### src/rtl/dsa_pkg.sv
// Shared types and helpers for the digit-serial adder.
// Holds the controller state encoding and the counter-width helper.
package dsa_pkg;

  typedef enum logic [1:0] {
    IDLE = 2'd0,
    BUSY = 2'd1,
    DONE = 2'd2
  } state_t;

  // Ceiling log2; returns 0 for n <= 1.
  function automatic int clog2(input int n);
    int r;
    int v;
    r = 0;
    v = n - 1;
    while (v > 0) begin
      r = r + 1;
      v = v >> 1;
    end
    return r;
  endfunction

  // A digit counter needs at least one bit even when there is a single digit.
  function automatic int cnt_width(input int n);
    return (clog2(n) < 1) ? 1 : clog2(n);
  endfunction

endpackage

### src/rtl/digit_adder.sv
// Combinational DIGIT-bit adder slice used by the serial datapath.
// cmsb is the carry into the top bit of the slice, which the top level
// uses on the final digit to form the signed overflow flag.
module digit_adder #(
  parameter int DIGIT = 1
) (
  input  logic [DIGIT-1:0] x,
  input  logic [DIGIT-1:0] y,
  input  logic             cin,
  output logic [DIGIT-1:0] sum,
  output logic             cout,
  output logic             cmsb
);

  logic [DIGIT:0] full;

  assign full = {1'b0, x} + {1'b0, y} + {{DIGIT{1'b0}}, cin};
  assign sum  = full[DIGIT-1:0];
  assign cout = full[DIGIT];
  // The top sum bit is x ^ y ^ carry-in, so the carry into it is recovered by XOR.
  assign cmsb = full[DIGIT-1] ^ x[DIGIT-1] ^ y[DIGIT-1];

endmodule

### src/rtl/digit_serial_adder.sv
// Digit-serial adder: adds two WIDTH-bit operands DIGIT bits per clock.
// Optional build macro DSA_SUB_EN adds a 'sub' input selecting a - b
// (computed as a + ~b + 1, carry-out is the no-borrow flag).
module digit_serial_adder
  import dsa_pkg::*;
#(
  parameter int WIDTH = 8,
  parameter int DIGIT = 1
) (
  input  logic             clk,
  input  logic             rst,
  input  logic             start,
  input  logic [WIDTH-1:0] a,
  input  logic [WIDTH-1:0] b,
  input  logic             ci,
`ifdef DSA_SUB_EN
  input  logic             sub,
`endif
  output logic [WIDTH-1:0] s,
  output logic             co,
  output logic             ovf,
  output logic             busy,
  output logic             done
);

  localparam int N  = WIDTH / DIGIT;
  localparam int CW = cnt_width(N);
  localparam logic [CW-1:0] LAST = CW'(N - 1);

  if (WIDTH < 2 || (WIDTH % DIGIT) != 0) begin : g_bad_params
    $error("digit_serial_adder: WIDTH must be >= 2 and a multiple of DIGIT");
  end

  state_t           state;
  state_t           state_nxt;
  logic [WIDTH-1:0] a_sh;
  logic [WIDTH-1:0] b_sh;
  logic [WIDTH-1:0] res_sh;
  logic [WIDTH-1:0] res_next;
  logic [WIDTH-1:0] b_load;
  logic             c_load;
  logic             carry;
  logic [CW-1:0]    cnt;
  logic             accept;
  logic             last;
  logic [DIGIT-1:0] dsum;
  logic             dcout;
  logic             dcmsb;

  // A start is honoured in IDLE and in DONE (back-to-back), never mid-computation.
  assign accept = start && (state != BUSY);
  assign last   = (state == BUSY) && (cnt == LAST);
  assign busy   = (state == BUSY);
  assign done   = (state == DONE);

`ifdef DSA_SUB_EN
  assign b_load = sub ? ~b : b;
  assign c_load = sub ? 1'b1 : ci;
`else
  assign b_load = b;
  assign c_load = ci;
`endif

  digit_adder #(
    .DIGIT(DIGIT)
  ) u_digit_adder (
    .x    (a_sh[DIGIT-1:0]),
    .y    (b_sh[DIGIT-1:0]),
    .cin  (carry),
    .sum  (dsum),
    .cout (dcout),
    .cmsb (dcmsb)
  );

  // Result digits enter from the MSB side so after N shifts digit 0 sits at the bottom.
  if (DIGIT == WIDTH) begin : g_single_digit
    assign res_next = dsum;
  end else begin : g_multi_digit
    assign res_next = {dsum, res_sh[WIDTH-1:DIGIT]};
  end

  // State register; reset forces IDLE immediately.
  always_ff @(posedge clk or posedge rst) begin
    if (rst) begin
      state <= IDLE;
    end else begin
      state <= state_nxt;
    end
  end

  // Next-state logic: IDLE -> BUSY -> DONE -> IDLE, with DONE able to restart directly.
  always_comb begin
    state_nxt = state;
    case (state)
      IDLE:    if (start) state_nxt = BUSY;
      BUSY:    if (last) state_nxt = DONE;
      DONE:    state_nxt = start ? BUSY : IDLE;
      default: state_nxt = IDLE;
    endcase
  end

  // Datapath: load on accept, add/shift one digit per BUSY cycle, publish on the last digit.
  always_ff @(posedge clk or posedge rst) begin
    if (rst) begin
      a_sh   <= '0;
      b_sh   <= '0;
      res_sh <= '0;
      carry  <= 1'b0;
      cnt    <= '0;
      s      <= '0;
      co     <= 1'b0;
      ovf    <= 1'b0;
    end else if (accept) begin
      a_sh   <= a;
      b_sh   <= b_load;
      res_sh <= '0;
      carry  <= c_load;
      cnt    <= '0;
    end else if (state == BUSY) begin
      a_sh   <= a_sh >> DIGIT;
      b_sh   <= b_sh >> DIGIT;
      res_sh <= res_next;
      carry  <= dcout;
      cnt    <= cnt + 1'b1;
      if (last) begin
        s   <= res_next;
        co  <= dcout;
        ovf <= dcmsb ^ dcout;
      end
    end
  end

endmodule

### config.mk
export PLATFORM = asap7
export DESIGN_NAME = digit_serial_adder
export DESIGN_NICKNAME = d
export VERILOG_FILES = /design/src/rtl/dsa_pkg.sv /design/src/rtl/digit_adder.sv /design/src/rtl/digit_serial_adder.sv
export SDC_FILE = /design/constraint.sdc
export NUM_CORES = 1
export LEC_CHECK = 0
export ABC_AREA = 1
export BUFFER_PORTS_ARGS = -buffer_cell BUFx3_ASAP7_75t_R
export CAP_MARGIN = 20
export CORE_MARGIN = 1
export CORE_UTILIZATION = 47
export CORNER = TC
export DETAILED_ROUTE_END_ITERATION = 7
export PLACE_DENSITY = 0.64
export SYNTH_ARGS = -nofsm -noshare
export SYNTH_HDL_FRONTEND = slang
export SYNTH_SLANG_ARGS = --single-unit
### constraint.sdc
# times in ps, capacitances in fF
create_clock -name clk -period 240 [get_ports clk]
set_input_delay 48 -clock clk [delete_from_list [all_inputs] [get_ports clk]]
set_output_delay 48 -clock clk [all_outputs]
set_load 1 [all_outputs]
* Word level (Yosys, flattened, before mapping)
Cells that the tools add are included.
** Storage, ports and cells
- Bits of input ports :: 20
- Flip-flop bits (word level) :: 40
- Output and inout bits :: 12
** Operators by class
- Multiplexer cells :: 14
- Reductions and logical operators :: 6
- $add $sub $neg :: 3
- Bitwise operators :: 4
- Eq/ne operators :: 6
** Operator list (number)
- two-way mux 8 bit :: 6
- two-way mux 3 bit :: 2
- case mux 2 bit (3 select lines) :: 1
- two-way mux 2 bit :: 2
- != test 2 x 1 -> 1 bit (second input constant) :: 2
- adder 3 x 1 -> 3 bit (second input constant) :: 1
- == test 3 bit (second input constant) :: 1
- two-way mux 1 bit :: 3
- AND reduction 3 bit :: 1
- bitwise XOR 1 bit :: 3
- adder 1 x 1 -> 2 bit :: 1
- adder 2 x 1 -> 2 bit :: 1
- == test 2 x 1 -> 1 bit (second input constant) :: 1
- == test 2 bit (second input constant) :: 1
- logical AND 1 bit :: 2
- zero test 2 bit :: 1
- != test 2 bit (second input constant) :: 1
- AND reduction 2 bit :: 1
- nonzero test 2 bit :: 1
- inverter 1 bit :: 1

* Logic depth before layout (Yosys ltp)
Gate-level depths: netlist of the first run.
- Depth after elaboration :: 5
- Gate-level depth with buffers :: 6
- Gate-level depth less buffers :: 5

* Cells and area by module
From an unflattened synthesis of the first run, not the netlist that was laid out.
** Unflattened totals
- Cells, all modules :: 211
- Area, all modules :: 33.330 sq um
** By module, submodules not included
- digit_serial_adder :: cells an instance 207, instances 1, area each 32.907 sq um
- digit_adder :: cells an instance 4, instances 1, area each 0.423 sq um

* Worst setup path after synthesis of the first run
OpenSTA, ideal clock, no wires.
- Kind :: register -> register
- Start :: register state[1]
- End :: register a_sh[0]
- Slack :: 13.8 ps
- Data arrival time :: 199.4 ps
- Period minus slack after synthesis :: 226.2 ps
- Setup time :: 26.8 ps
- Buffers on the path :: 1
- Cell stages (with the launch flop) :: 5
- Cells stage by stage :: DFFASRHQNx1 AOI21x1 BUFx12f NAND2x2 NAND3x2
** On the way
- Word-level cells in the longest chain between the ends :: 3
- Elaborated cells on any way between the ends :: 5
- Classes of those cells :: 2 x eq/ne; 1 x mux; 2 x reduce/logical
** Ends and longest elaborated chain
- start: declaration :: RTL line digit_serial_adder.sv:34 : state_t state;
- start signal: assignment :: RTL line digit_serial_adder.sv:87 : state <= state_nxt;
- != test 2 x 1 -> 1 bit :: RTL line digit_serial_adder.sv:51 : assign accept = start && (state != BUSY);
- logical AND 1 bit :: RTL line digit_serial_adder.sv:51
- two-way mux 8 bit or nonzero test 2 bit (tied branches)
- end signal: assignment :: RTL line digit_serial_adder.sv:120 : a_sh <= a_sh >> DIGIT;
- end: declaration :: RTL line digit_serial_adder.sv:36 : logic [WIDTH-1:0] a_sh;
Several ways; a longest one is shown, not always the timed one.
A chain may end at the register's enable or synchronous reset.

* Worst setup path after layout of the first run
- Start :: register state[0]
- End :: output done
** On the way
- Word-level cells in the longest chain between the ends :: 1
** Ends and longest elaborated chain
- == test 2 bit :: RTL line digit_serial_adder.sv:54 : assign done = (state == DONE);
- end: declaration :: RTL line digit_serial_adder.sv:23 : output logic done
Every way passes these cells.

==> results of run 1 <==
## layout make-up
type	instances	area (µm²)	share of cell area
inverters	42	1.92	0.0474
tie cells	39	1.71	0.0420
repair buffers	47	4.43	0.109
well taps	60	1.75	0.0431
multi-input cells	118	15.3	0.376
clock buffers	7	0.744	0.0183
flip-flops and latches	39	14.8	0.364
## how the worst max path moves through the flow
| stage | start | endpoint | slack, ps | depth (start not counted) |
|---|---|---|---|---|
| global route | state[1]$_DFFE_PP0P_ | done | -4 | 3 |
| CTS | state[0]$_DFFE_PP0P_ | done | 1 | 4 |
| global placement | state[0]$_DFFE_PP0P_ | b_sh[1]$_DFFE_PP0P_ | 23 | 6 |
| detailed placement | state[0]$_DFFE_PP0P_ | b_sh[1]$_DFFE_PP0P_ | 20 | 6 |
| floorplan | state[1]$_DFFE_PP0P_ | a_sh[0]$_DFFE_PP0P_ | 14 | 4 |
| finish | state[0]$_DFFE_PP0P_ | done | 4 | 4 |
## cell families (layout without fill, tap and decap cells)
kind of cell,Yosys count,after routing,synth area share
AO/OA/AOI/OAI,25,25,0.0962
other,1,39,0.00132
AND/OR/NAND/NOR,90,90,0.347
adder cells (fa/ha/maj),1,1,0.00615
flip-flops,39,39,0.445
XOR/XNOR,2,2,0.00966
buffers and inverters,52,96,0.0940
## layer usage
metal | track usage | share of wire | vias to the layer above | wire length (µm)
M1 | - | - | 751 | -
M7 | 0 | 0 | - | 0
M3 | 0.126 | 0.52 | 70 | 256
M5 | 0.0219 | 0.038 | 0 | 19
M2 | 0.129 | 0.38 | 1057 | 187
M6 | 0 | 0 | 0 | 0
M4 | 0.0259 | 0.068 | 18 | 34
## metrics by stage
| stage | cells | setup WS (ps) | hold slack, ps | area [µm²] |
|---|---|---|---|---|
| finish | 352 | 4.50 | 5.83 | 40.6 |
| global route | 352 | -4.39 | 1.60 | 40.6 |
| CTS | 351 | 1.22 | 4.39 | 40.4 |
| detailed placement | 339 | 20.3 | 66.5 | 39.2 |
| global placement | 339 | 23.3 | 66.5 | 39.2 |
| floorplan | 248 | 13.8 | 54.4 | 34.9 |
## cell usage after synthesis
library cell,number,area [µm²]
BUFx12f,1,0.262
NAND3x1,17,2.73
INVx3,1,0.0729
BUFx2,1,0.0729
FAx1,1,0.204
INVx1,40,1.75
OA21x2,1,0.102
OAI21x1,11,1.28
NAND2x1,50,4.37
AOI21x1,3,0.350
TIEHIx1,1,0.0437
BUFx6f,2,0.292
BUFx3,4,0.350
NAND3x2,8,2.33
XOR2x2,2,0.321
NOR3x2,1,0.292
AO22x2,10,1.46
DFFASRHQNx1,39,14.8
INVx4,1,0.0875
NOR2x1,4,0.350
BUFx4f,2,0.233
NAND2x2,10,1.46
## flip-flops by register name, indices dropped and copies added, names as in the netlist
name    cells
a_sh        8
cnt         3
res_sh      7
ovf         1
carry       1
b_sh        8
s           8
state       2
co          1
## worst max-delay path, delay by kind of cell, from the launching register on
kind | cells | cell delay, ps
buffers and inverters | 3 | 51
DFF | 1 | 73
and+or+nand+nor | 1 | 10
## power breakdown
part           switching (mW)  internal [mW]
registers              0.0284          0.282
clock network          0.0596         0.0526
logic                   0.322          0.229
## placed cells by master, fill, tap and decap left out, types with 2 or more instances in the layout
master,instances
AOI21x1,3
INVx4,2
NAND3x1,17
BUFx2,5
INVx1,40
OAI21x1,11
TIEHIx1,39
AO22x2,10
NAND2x2,10
BUFx8,2
DFFASRHQNx1,39
NOR2x1,4
BUFx6f,4
NAND3x2,8
NAND2x1,50
BUFx3,42
XOR2x2,2
## timing repair
| action | CTS | global route |
|---|---|---|
| setup endpoints to repair | 1 | 8 |
| pin swaps | 1 | 1 |
| resized for setup | 1 | 3 |
| setup buffers | 5 | 1 |
==> flow_summary_export.csv, run 1 <==
group,metric,value,unit
worst_setup_path,endpoint_kind,"output pin",
synth,ys_types,22,
clock_network,cts.sinks,39,
sta,grt_setup_unrepaired,"true",
place,globalplace.congestion,0.509,
detailed_routing,wl_per_cell,1.41,µm
sta,finalClockSkew,5.40,ps
detailed_routing,wirelength,497,µm
detailed_routing,viasPerCell,5.39,
min_path,whs_path_depth,2,
clock_network,insertion_delay,53,ps
floorplanning,ios,32,
place,hpwl,357,µm
clock_network,cts_root_buf,"BUFx2",
sta,slew_violations,0,
floorplanning,core,67.8,µm²
grt,grt_pass1_vias,1898,
clock_network,postCtsHoldBufs,0,
worst_setup_path,arrival,188,ps
clock_network,cts_buffers,5,
min_path,hold_class,"input pin to flop",
sta,fin_crit_sh,0.981,
sta,setup_viol,0,
detailed_routing,dr.pass1.iters,2,
worst_setup_path,path_max_fanout,2,
place,place.port_buffers,31,
worst_setup_path,cp_cell_sequence,"INVx4, BUFx6f, NOR2x1, BUFx3",
synth,synth-warning-count,1,
detailed_routing,antenna_left,0,
finish,antennaDiodeCount,0,
worst_setup_path,critPathKind,"flop to output pin",
run_status,status,"finished, final reports clean",
sta,fmax,4250,MHz
grt,grt_pass1_wl,866,µm
synth,seq_area_frac_synth,0.445,
worst_setup_path,cp_slowest_cell,"DFFASRHQNx1",
grt,grt_usage,0.0620,
worst_setup_path,worstPathRequired,192,ps
worst_setup_path,max_stage_delay,73,ps
synth,syn_avg_cell_area,0.158,µm²
finish,drive_gt1_frac,0.301,
floorplanning,fp.dieW,10.4,µm
detailed_routing,drc,0,
worst_setup_path,startpoint_type,"flop",
sta,tightest_slew,130,ps
pwr,ir_drop,4.82,mV
floorplanning,dieArea,108,µm²
grt,grt_max_degree,40,
synth,ys_ff_latch,39,
detailed_routing,drt_iter0_drc,35,
floorplanning,num_rows,30,
finish,fin_nets,313,
pwr,power_density,24000,nW/µm²
finish,final_util,0.599,
min_path,worst_hold_path.endpoint,"a_sh[7]$_DFFE_PP0P_",
worst_setup_path,r2r_cells,7,
synth,syn-cell-area,33.2,µm²
sta,hold_viol_final,0,
pwr,leakage,26.1,nW
sta,final.min_clock_period,236,ps
floorplanning,initial_core_util,0.490,
worst_setup_path,r2r-end,"b_sh[1]$_DFFE_PP0P_",
detailed_routing,num_vias,1896,
finish,fillCellCount,364,
synth,synth_cells,210,
worst_setup_path,rrSetupSlack,6,ps
worst_setup_path,reg2reg_from,"state[0]$_DFFE_PP0P_",
sta,fin_setup_tns,0,ps
run,drv_cap,0,
clock_network,cts_tree,"done",
clock_network,path_clk_slew,35,ps
min_path,hp-start,"a[7]",
finish,syn_to_final_growth,22.3,%
floorplanning,die_h,10.4,µm
clock_network,h-tree-depth,2,
clock_network,cts.path.max_buffers,2,
grt,grt_overflow,0,
pwr,power,0.974,mW
sta,slew_headroom,0.594,
Power figures use the tool's default switching activity.
==> run 2, diff against run 1 <==
- CTS_BUF_LIST: not set -> BUFx4_ASAP7_75t_R BUFx8_ASAP7_75t_R
==> flow_summary_export.csv, run 2 (synthesis gave the netlist of run 1 again) <==
group,metric,value,unit
finish,syn_to_final_growth,23.0,%
run,drv_cap,0,
floorplanning,fp.dieW,10.4,µm
detailed_routing,wirelength,496,µm
worst_setup_path,endpoint_kind,"output pin",
clock_network,cts_root_buf,"BUFx4",
detailed_routing,viasPerCell,5.37,
worst_setup_path,path_max_fanout,8,
min_path,hold_class,"input pin to flop",
finish,fin_nets,316,
detailed_routing,antenna_left,0,
sta,fmax,4240,MHz
detailed_routing,wl_per_cell,1.40,µm
sta,setup_viol,0,
detailed_routing,drc,0,
clock_network,insertion_delay,56,ps
floorplanning,die_h,10.4,µm
worst_setup_path,startpoint_type,"flop",
clock_network,h-tree-depth,2,
finish,reg_top3,"a_sh (8), b_sh (8), s (8)",
finish,stdcell_count,355,
pwr,leakage,26.4,nW
pwr,ir_drop,5.30,mV
place,pre_cts_slack,20.3,ps
worst_setup_path,arrival,188,ps
sta,hold_viol_final,0,
floorplanning,initial_core_util,0.490,
worst_setup_path,max_stage_delay,70,ps
clock_network,path_clk_slew,23,ps
grt,gr-usage-m2,0.130,
sta,slew_violations,0,
worst_setup_path,cp_slowest_cell,"DFFASRHQNx1",
sta,fin_ws,4.29,ps
grt,grt_max_degree,40,
detailed_routing,dr.pass1.iters,2,
clock_network,cts.path.max_buffers,2,
worst_setup_path,cp_cell_sequence,"INVx4, NAND2x2, INVx4, BUFx6f",
detailed_routing,num_vias,1905,
sta,fin_crit_sh,0.982,
grt,m3_usage,0.123,
worst_setup_path,critPathKind,"flop to output pin",
floorplanning,num_rows,30,
sta,tightest_slew,117,ps
sta,finalClockSkew,3.25,ps
sta,slew_headroom,0.633,
grt,grt_overflow,0,
clock_network,cts_buffers,5,
detailed_routing,drt_iter0_drc,36,
pwr,power_density,24200,nW/µm²
finish,antennaDiodeCount,0,
grt,top_usage_layer,"M2",
clock_network,cts.sinks,39,
sta,final.min_clock_period,236,ps
clock_network,postCtsHoldBufs,0,
grt,grt_pass1_wl,864,µm
grt,grt_pass1_vias,1881,
floorplanning,ios,32,
sta,fin_setup_tns,0,ps
floorplanning,core,67.8,µm²
clock_network,cts_tree,"done",
sta,grt_setup_unrepaired,"true",
finish,drive_gt1_frac,0.308,
worst_setup_path,crit_top_cell,"INVx4",
finish,layout_commonest_cell,"NAND2x1",
grt,grt_usage,0.0620,
place,place.port_buffers,31,
place,hpwl,357,µm
place,dp_cells,339,
place,globalplace.congestion,0.509,
finish,final_util,0.602,
floorplanning,dieArea,108,µm²
worst_setup_path,worstPathRequired,192,ps
run_status,status,"finished, final reports clean",
grt,use_m4,0.0259,
finish,final_cell_mix,"NAND2x1, BUFx3, INVx1",
run 2: cell types whose count changed in the layout (fill, tap and decap cells not counted), sizes merged:
cell and delta:
BUF +2, INV +1
run 2: path summary, 6_finish.rpt:
| check | startpoint | to | depth (start not counted) | slack [ps] |
|---|---|---|---|---|
| max in group asynchronous | rst | s[2]$_DFFE_PP0P_ | 3 | 182 |
| max | state[0]$_DFFE_PP0P_ | busy | 4 | 4 |
| max reg2reg | state[0]$_DFFE_PP0P_ | b_sh[3]$_DFFE_PP0P_ | 7 | 6 |
| min in group asynchronous | rst | a_sh[3]$_DFFE_PP0P_ | 3 | 26 |
| min reg2reg | s[1]$_DFFE_PP0P_ | s[1]$_DFFE_PP0P_ | 3 | 66 |
| min | a[7] | a_sh[7]$_DFFE_PP0P_ | 2 | 7 |
run 2: worst max-delay path, delay by kind of cell, from the launching register on:
kind | cells | cell delay (ps)
flops | 1 | 70
buf+inv | 3 | 48
simple gates | 1 | 13
run 2: metal layers:
metal  wire [µm]  part of all wire  vias to the layer above
M5            20             0.040                        0
M2           187              0.38                     1058
M7             0                 0                        -
M1             -                 -                      757
M3           253              0.51                       70
M4            34             0.069                       20
M6             0                 0                        0
run 2: timing repair:
| action | in CTS | in global routing |
|---|---|---|
| resized for setup | 1 | 3 |
| setup buffers | 3 | 6 |
| hold endpoints to repair | 0 | 0 |
| pin swaps | 0 | 2 |
| endpoints found under the setup margin | 1 | 8 |
run 2: cell type report:
type / instances / area [µm²]
clock buffers: 6 / 0.685
repair buffers: 50 / 4.67
fillers: 365 / 27.0
tie cells: 39 / 1.71
multi-input cells: 118 / 15.3
clock inverters: 1 / 0.0583
inverters: 42 / 1.92
well taps: 60 / 1.75
flip-flops and latches: 39 / 14.8
run 2: power breakdown:
part / switching (mW) / internal (mW)
Clock: 0.0607 / 0.0528
Combinational: 0.324 / 0.238
Sequential: 0.0285 / 0.283
run 2: stage by stage:
step	hold WS, ps	power (mW)	area, µm²
after floorplan	54.4	0.768	34.9
after global placement	66.5	0.843	39.2
after detailed placement	66.5	0.848	39.2
after CTS	6.56	0.969	40.2
after global routing	4.80	1.03	40.8
final	7.27	0.987	40.8
